--- config.mk ---
export PLATFORM = asap7
export DESIGN_NAME = lfsr_range_sampler_flat
export DESIGN_NICKNAME = d
export VERILOG_FILES = /design/src/rtl/lfsr_range_sampler_if.sv /design/src/rtl/lfsr_range_sampler.sv /design/src/flat_wrapper.sv
export SDC_FILE = /design/constraint.sdc
export NUM_CORES = 1
export LEC_CHECK = 0
export BUFFER_PORTS_ARGS = -buffer_cell BUFx2_ASAP7_75t_R
export CAP_MARGIN = 20
export CORE_ASPECT_RATIO = 0.75
export CORE_MARGIN = 2
export CORE_UTILIZATION = 62
export CORNER = TC
export CTS_CLUSTER_SIZE = 28
export DETAILED_ROUTE_END_ITERATION = 6
export PLACE_DENSITY = 0.91
export SYNTH_ARGS = -nofsm -noshare
export SYNTH_HDL_FRONTEND = slang
export SYNTH_SLANG_ARGS = --single-unit
--- constraint.sdc ---
# times in ps, capacitances in fF
create_clock -name clk_i -period 980 [get_ports clk_i]
set_input_delay 147 -clock clk_i [delete_from_list [all_inputs] [get_ports clk_i]]
set_output_delay 147 -clock clk_i [all_outputs]
set_load 2 [all_outputs]
--- src/rtl/lfsr_range_sampler_if.sv ---
// Stream/bus bundle between the 16-bit training LFSR, the range sampler
// and the training datapath that consumes samples.
//   en_i      : run request into the sampler
//   limit_i   : exclusive upper bound for samples (0 means 2^OUT_W)
//   lfsr_i    : current LFSR state, registered upstream
//   lfsr_en_o : advance request back to the LFSR
//   sample_o  : sample value, qualified by valid_o
//   valid_o   : sample available
//   ready_i   : consumer accepts the sample when it and valid_o are high
//   rej_cnt_o : saturating count of rejected draws since reset
// The sampler connects through the slave modport, its driver through master.
interface lfsr_range_sampler_if #(
  parameter int LFSR_W = 16,
  parameter int OUT_W  = 8
);
  logic              en_i;
  logic [OUT_W-1:0]  limit_i;
  logic [LFSR_W-1:0] lfsr_i;
  logic              lfsr_en_o;
  logic [OUT_W-1:0]  sample_o;
  logic              valid_o;
  logic              ready_i;
  logic [15:0]       rej_cnt_o;

  modport slave (
    input  en_i, limit_i, lfsr_i, ready_i,
    output lfsr_en_o, sample_o, valid_o, rej_cnt_o
  );

  modport master (
    output en_i, limit_i, lfsr_i, ready_i,
    input  lfsr_en_o, sample_o, valid_o, rej_cnt_o
  );
endinterface

--- src/rtl/lfsr_range_sampler.sv ---
// Converts LFSR words into uniform integers in [0, limit) using
// mask-and-reject sampling with a bounded number of rejections, and
// presents them on a valid/ready stream.
// Ports:
//   clk_i : single clock, rising edge
//   rst_i : synchronous active-high reset
//   bus   : lfsr_range_sampler_if slave modport (run request, limit,
//           LFSR word/advance, sample stream, rejection counter)
module lfsr_range_sampler #(
  parameter int OUT_W   = 8,
  parameter int MAX_REJ = 4
) (
  input  logic                  clk_i,
  input  logic                  rst_i,
  lfsr_range_sampler_if.slave   bus
);

  typedef enum logic [1:0] {
    ST_IDLE  = 2'd0,
    ST_RUN   = 2'd1,
    ST_DRAIN = 2'd2
  } state_e;

  // Smallest 2^k-1 covering x: OR every bit into all lower positions.
  function automatic logic [OUT_W-1:0] smear(input logic [OUT_W-1:0] x);
    logic [OUT_W-1:0] r;
    r = x;
    for (int s = 1; s < OUT_W; s = s * 2) begin
      r = r | (r >> s);
    end
    return r;
  endfunction

  state_e           state_q, state_d;
  logic [OUT_W-1:0] limit_q, limit_d;
  logic [OUT_W-1:0] mask_q, mask_d;
  logic [OUT_W-1:0] sample_q, sample_d;
  logic             valid_q, valid_d;
  logic [3:0]       rej_run_q, rej_run_d;
  logic [15:0]      rej_cnt_q, rej_cnt_d;

  logic             draw_s;
  logic [OUT_W-1:0] v_s;
  logic             in_range_s;

  // A draw needs an empty output slot or one being popped this cycle.
  assign draw_s     = (state_q == ST_RUN) && bus.en_i && (!valid_q || bus.ready_i);
  assign v_s        = bus.lfsr_i[OUT_W-1:0] & mask_q;
  assign in_range_s = (limit_q == '0) || (v_s < limit_q);

  assign bus.lfsr_en_o = draw_s && !rst_i;
  assign bus.sample_o  = sample_q;
  assign bus.valid_o   = valid_q;
  assign bus.rej_cnt_o = rej_cnt_q;

  // Next-state and datapath decisions for the sampler FSM.
  always_comb begin
    state_d   = state_q;
    limit_d   = limit_q;
    mask_d    = mask_q;
    sample_d  = sample_q;
    valid_d   = valid_q;
    rej_run_d = rej_run_q;
    rej_cnt_d = rej_cnt_q;
    case (state_q)
      ST_IDLE: begin
        if (bus.en_i) begin
          limit_d = bus.limit_i;
          // limit 0 wraps to all ones, i.e. the full range with no rejection.
          mask_d  = smear(bus.limit_i - OUT_W'(1));
          state_d = ST_RUN;
        end else begin
          state_d = ST_IDLE;
        end
      end
      ST_RUN: begin
        if (!bus.en_i) begin
          rej_run_d = 4'd0;
          valid_d   = valid_q && !bus.ready_i;
          state_d   = (valid_q && !bus.ready_i) ? ST_DRAIN : ST_IDLE;
        end else if (draw_s) begin
          if (in_range_s) begin
            sample_d  = v_s;
            valid_d   = 1'b1;
            rej_run_d = 4'd0;
          end else if (rej_run_q < 4'(MAX_REJ)) begin
            rej_run_d = rej_run_q + 4'd1;
            if (rej_cnt_q != 16'hFFFF) begin
              rej_cnt_d = rej_cnt_q + 16'd1;
            end else begin
              rej_cnt_d = rej_cnt_q;
            end
            valid_d = valid_q && !bus.ready_i;
          end else begin
            // v <= mask < 2*limit, so the difference lands inside [0, limit).
            sample_d  = v_s - limit_q;
            valid_d   = 1'b1;
            rej_run_d = 4'd0;
          end
        end else begin
          valid_d = valid_q;
        end
      end
      ST_DRAIN: begin
        if (!valid_q || bus.ready_i) begin
          valid_d = 1'b0;
          state_d = ST_IDLE;
        end else begin
          state_d = ST_DRAIN;
        end
      end
      default: begin
        valid_d = 1'b0;
        state_d = ST_IDLE;
      end
    endcase
  end

  // State registers with synchronous reset.
  always_ff @(posedge clk_i) begin
    if (rst_i) begin
      state_q   <= ST_IDLE;
      limit_q   <= '0;
      mask_q    <= '1;
      sample_q  <= '0;
      valid_q   <= 1'b0;
      rej_run_q <= 4'd0;
      rej_cnt_q <= 16'd0;
    end else begin
      state_q   <= state_d;
      limit_q   <= limit_d;
      mask_q    <= mask_d;
      sample_q  <= sample_d;
      valid_q   <= valid_d;
      rej_run_q <= rej_run_d;
      rej_cnt_q <= rej_cnt_d;
    end
  end

endmodule

--- src/flat_wrapper.sv ---
// flat-port wrapper written by rule: the top's interface ports become plain ports
module lfsr_range_sampler_flat 
#(
  parameter int OUT_W   = 8,
  parameter int MAX_REJ = 4
)
  (clk_i, rst_i, bus_en_i, bus_limit_i, bus_lfsr_i, bus_ready_i, bus_lfsr_en_o, bus_sample_o, bus_valid_o, bus_rej_cnt_o);
  lfsr_range_sampler_if #(.LFSR_W(16), .OUT_W(OUT_W)) bus_i ();
  input  logic clk_i;
  input  logic rst_i;
  input wire logic [$bits(bus_i.en_i)-1:0] bus_en_i;
  input wire logic [$bits(bus_i.limit_i)-1:0] bus_limit_i;
  input wire logic [$bits(bus_i.lfsr_i)-1:0] bus_lfsr_i;
  input wire logic [$bits(bus_i.ready_i)-1:0] bus_ready_i;
  output wire logic [$bits(bus_i.lfsr_en_o)-1:0] bus_lfsr_en_o;
  output wire logic [$bits(bus_i.sample_o)-1:0] bus_sample_o;
  output wire logic [$bits(bus_i.valid_o)-1:0] bus_valid_o;
  output wire logic [$bits(bus_i.rej_cnt_o)-1:0] bus_rej_cnt_o;
  assign bus_i.en_i = bus_en_i;
  assign bus_i.limit_i = bus_limit_i;
  assign bus_i.lfsr_i = bus_lfsr_i;
  assign bus_i.ready_i = bus_ready_i;
  assign bus_lfsr_en_o = bus_i.lfsr_en_o;
  assign bus_sample_o = bus_i.sample_o;
  assign bus_valid_o = bus_i.valid_o;
  assign bus_rej_cnt_o = bus_i.rej_cnt_o;
  lfsr_range_sampler #(.OUT_W(OUT_W), .MAX_REJ(MAX_REJ)) u_core (.clk_i(clk_i), .rst_i(rst_i), .bus(bus_i));
endmodule
==> reports/metrics.yaml <==
cells_and_area:
  syn_to_final_growth_pct: 10.1
  num-fill-cells: 372
  nNetsFinal: 412
  finalInstanceArea_um2: 46.3
  seqCellArea_um2: 13.4
  antenna_cells: 0
  multiInputGateArea_um2: 25.0
  drive_above_1_share: 0.389
worst_hold_path:
  hp-class: "reg2reg"
global_route:
  use_m3: 0.117
  m2_usage: 0.155
  m4_usage: 0.0215
  track_usage: 0.0663
  grt_pass1_wl_mm: 1.32
  grt_busiest_layer: "M2"
  gr-total-overflow: 0
  grt_pass1_vias: 2818
  grt_max_degree: 37
power_and_ir_drop:
  pwr_density_cell_nw_per_um2: 2670
  switching_power_mw: 0.0382
  seq_power_share: 0.486
  combPwrFrac: 0.272
  clkPwrFrac: 0.242
  vdd_ir_drop_max_mv: 0.753
  p_int_mw: 0.0856
  leakagePower_nw: 40.6
  switching_share: 0.309
setup_path:
  crit_start: "rst_i"
  r2r_slack_ps: 533
  start_kind: "primary input"
  reg2reg_depth: 10
  cpPeakStageDelay_ps: 89
  cpMaxStageDelayCell: "INVx1"
  cp_max_fo: 36
  cp-endpoint: "bus_lfsr_en_o"
  r2r-end: "u_core.bus.rej_cnt_o[15]$_SDFFE_PP0P_"
  crit_top_cell: "BUFx2"
  rr_startpoint: "u_core.mask_q[0]$_SDFFE_PP1P_"
  cp_cell_sequence: "BUFx2 > INVx1 > AND2x2 > BUFx2"
  endpoint_kind: "primary output"
  crit_required_ps: 833
  crit_arrival_ps: 351
  critical_path_class: "in2out"
drt:
  drc_errors: 0
  vias: 3174
  wl_per_cell_um: 1.89
  routed_wl_um: 820
  drt_iter0_markers: 136
  vias_per_cell: 7.33
  first_pass_iters: 4
  ant_nets: 0
floorplanning:
  die-area_um2: 151
  dieWidth_um: 13.5
  die_h_um: 11.1
  placeableCoreArea_um2: 63.8
  initial_core_util: 0.660
  ios: 54
  rows: 25
clocking:
  clk_path_buf_depth: 2
  cts.htree.levels: 2
  ctsHoldBuffers: 0
  clock-sinks: 46
  cts_tree: "done"
  clk_latency_ps: 59
  cts_setup_buffers: 0
  clk_pin_slew_worst_paths_ps: 42
  cts-resized-gates: 0
  cts_root_buffer: "BUFx2"
  cts_buffers: 5
timing:
  layout_setup_ws_ps: 482
  fin_crit_sh: 0.508
  hold_violations: 0
  finalClockSkew_ps: 6.27
  setup_violations: 0
  tns_ps: 0
  fin_crit_ps: 498
  drv_slew: 0
  relSlewSlack: 0.299
  rsz0062_at_grt: "no"
  tightestPinTransition_ps: 224
  clock.fmax_mhz: 2010
logic_synthesis:
  syn_area_um2: 42.1
  yosysSeqAreaShare: 0.319
  ys.warnings.count: 1
  ys_ff_latch: 46
  ys_types: 42
  synth.avg_cell_area_um2: 0.123
  syn_inst: 342
  synthArstFlopShare: 0
  synth_ff_type: "DFFHQNx1"
  syn_nets: 372
place:
  dp_hpwl_um: 639
  io_buffer_count: 45
  place.gp.congestion: 0.573
  place_area_um2: 45.6
  pre_cts_slack_ps: 441
flow_run:
  max_cap_violations: 0
run_status:
  run_status: "complete, no violations"
## sequential cells by signal, summed over array words and instances, names as in the netlist
register,cells
u_core.bus.valid_o,1
u_core.bus.sample_o,8
u_core.bus.rej_cnt_o,16
u_core.mask_q,8
u_core.state_q,2
u_core.limit_q,8
u_core.rej_run_q,3
## area by class of cell
class                      instances  area share
sequential                        46       0.289
tap                               50      0.0315
inverter                          55      0.0525
clock buffer                       7      0.0138
multi-input combinational        229       0.540
clock inverter                     1     0.00220
timing repair buffer              45      0.0708
## cells by family after synthesis
kind of cell / synth area share
AO/OA/AOI/OAI: 0.232
XOR/XNOR: 0.0696
flip-flops: 0.319
buffers and inverters: 0.0873
adder cells (fa/ha/maj): 0.0222
AND/OR/NAND/NOR: 0.270
## worst max-delay path: cells and delay by family
kind / cells / cell delay (ps)
buffers and inverters: 3 / 142
and+or+nand+nor: 1 / 56
## through the flow
| step | utilization | std cells | power (mW) | hold WS (ps) |
|---|---|---|---|---|
| final | 0.727 | 433 | 0.124 | 55.5 |
| after global routing | 0.727 | 433 | 0.127 | 59.2 |
| after detailed placement | 0.715 | 425 | 0.0962 | 57.1 |
| after floorplan | - | 342 | 0.0918 | 54.7 |
| after global placement | 0.715 | 425 | 0.0957 | 57.1 |
| after CTS | 0.727 | 433 | 0.124 | 56.3 |
## how the worst min path moves through the flow
stage	startpoint	to	cells past startpoint
floorplan	u_core.bus.rej_cnt_o[15]$_SDFFE_PP0P_	u_core.bus.rej_cnt_o[15]$_SDFFE_PP0P_	1
finish	u_core.bus.rej_cnt_o[15]$_SDFFE_PP0P_	u_core.bus.rej_cnt_o[15]$_SDFFE_PP0P_	1
global placement	u_core.bus.rej_cnt_o[15]$_SDFFE_PP0P_	u_core.bus.rej_cnt_o[15]$_SDFFE_PP0P_	1
global route	u_core.bus.rej_cnt_o[15]$_SDFFE_PP0P_	u_core.bus.rej_cnt_o[15]$_SDFFE_PP0P_	1
detailed placement	u_core.bus.rej_cnt_o[15]$_SDFFE_PP0P_	u_core.bus.rej_cnt_o[15]$_SDFFE_PP0P_	1
CTS	u_core.bus.rej_cnt_o[15]$_SDFFE_PP0P_	u_core.bus.rej_cnt_o[15]$_SDFFE_PP0P_	1
## cell usage after synthesis, drive strengths merged, types with 3 or more instances
cell type,n,area (um^2)
NOR2,7,0.671
OR5,3,0.350
OR2,20,1.84
OA21,9,0.919
AND4,8,0.831
AO21,21,1.84
AOI21,5,0.583
DFFHQN,46,13.4
AND2,15,1.31
NAND2,21,1.84
BUF,12,1.24
AO33,3,0.437
AND3,14,1.25
OR4,9,0.919
INV,55,2.43
XNOR2,16,2.61
OAI21,15,1.75
MAJ,4,0.525
OR3,21,1.85
OA211,19,2.22
## routing by layer
metal	routed length, um	share of wire
M7	0	0
M6	0	0
M5	44	0.054
M4	104	0.13
M3	367	0.45
M2	304	0.37
## placed cells by master, fill, tap and decap left out, types with 12 or more instances in the layout
master,synthesis,routed
NAND2x1,21,21
OR3x1,20,20
OR2x2,19,19
AO21x1,21,21
OAI21x1,15,15
AND2x2,15,15
BUFx2,7,51
AND3x1,12,12
INVx1,53,53
DFFHQNx1,46,46
OA211x2,19,19
XNOR2x2,13,13
## power groups by stage
stage	sequential [mW]	clock (mW)	combinational, mW
after global placement	0.0627	0	0.0330
final	0.0602	0.0299	0.0337
after detailed placement	0.0627	0	0.0335
after CTS	0.0602	0.0298	0.0336
after global routing	0.0604	0.0315	0.0352
after floorplan	0.0619	0	0.0299
Note: power is estimated with default switching activity, not from simulation.
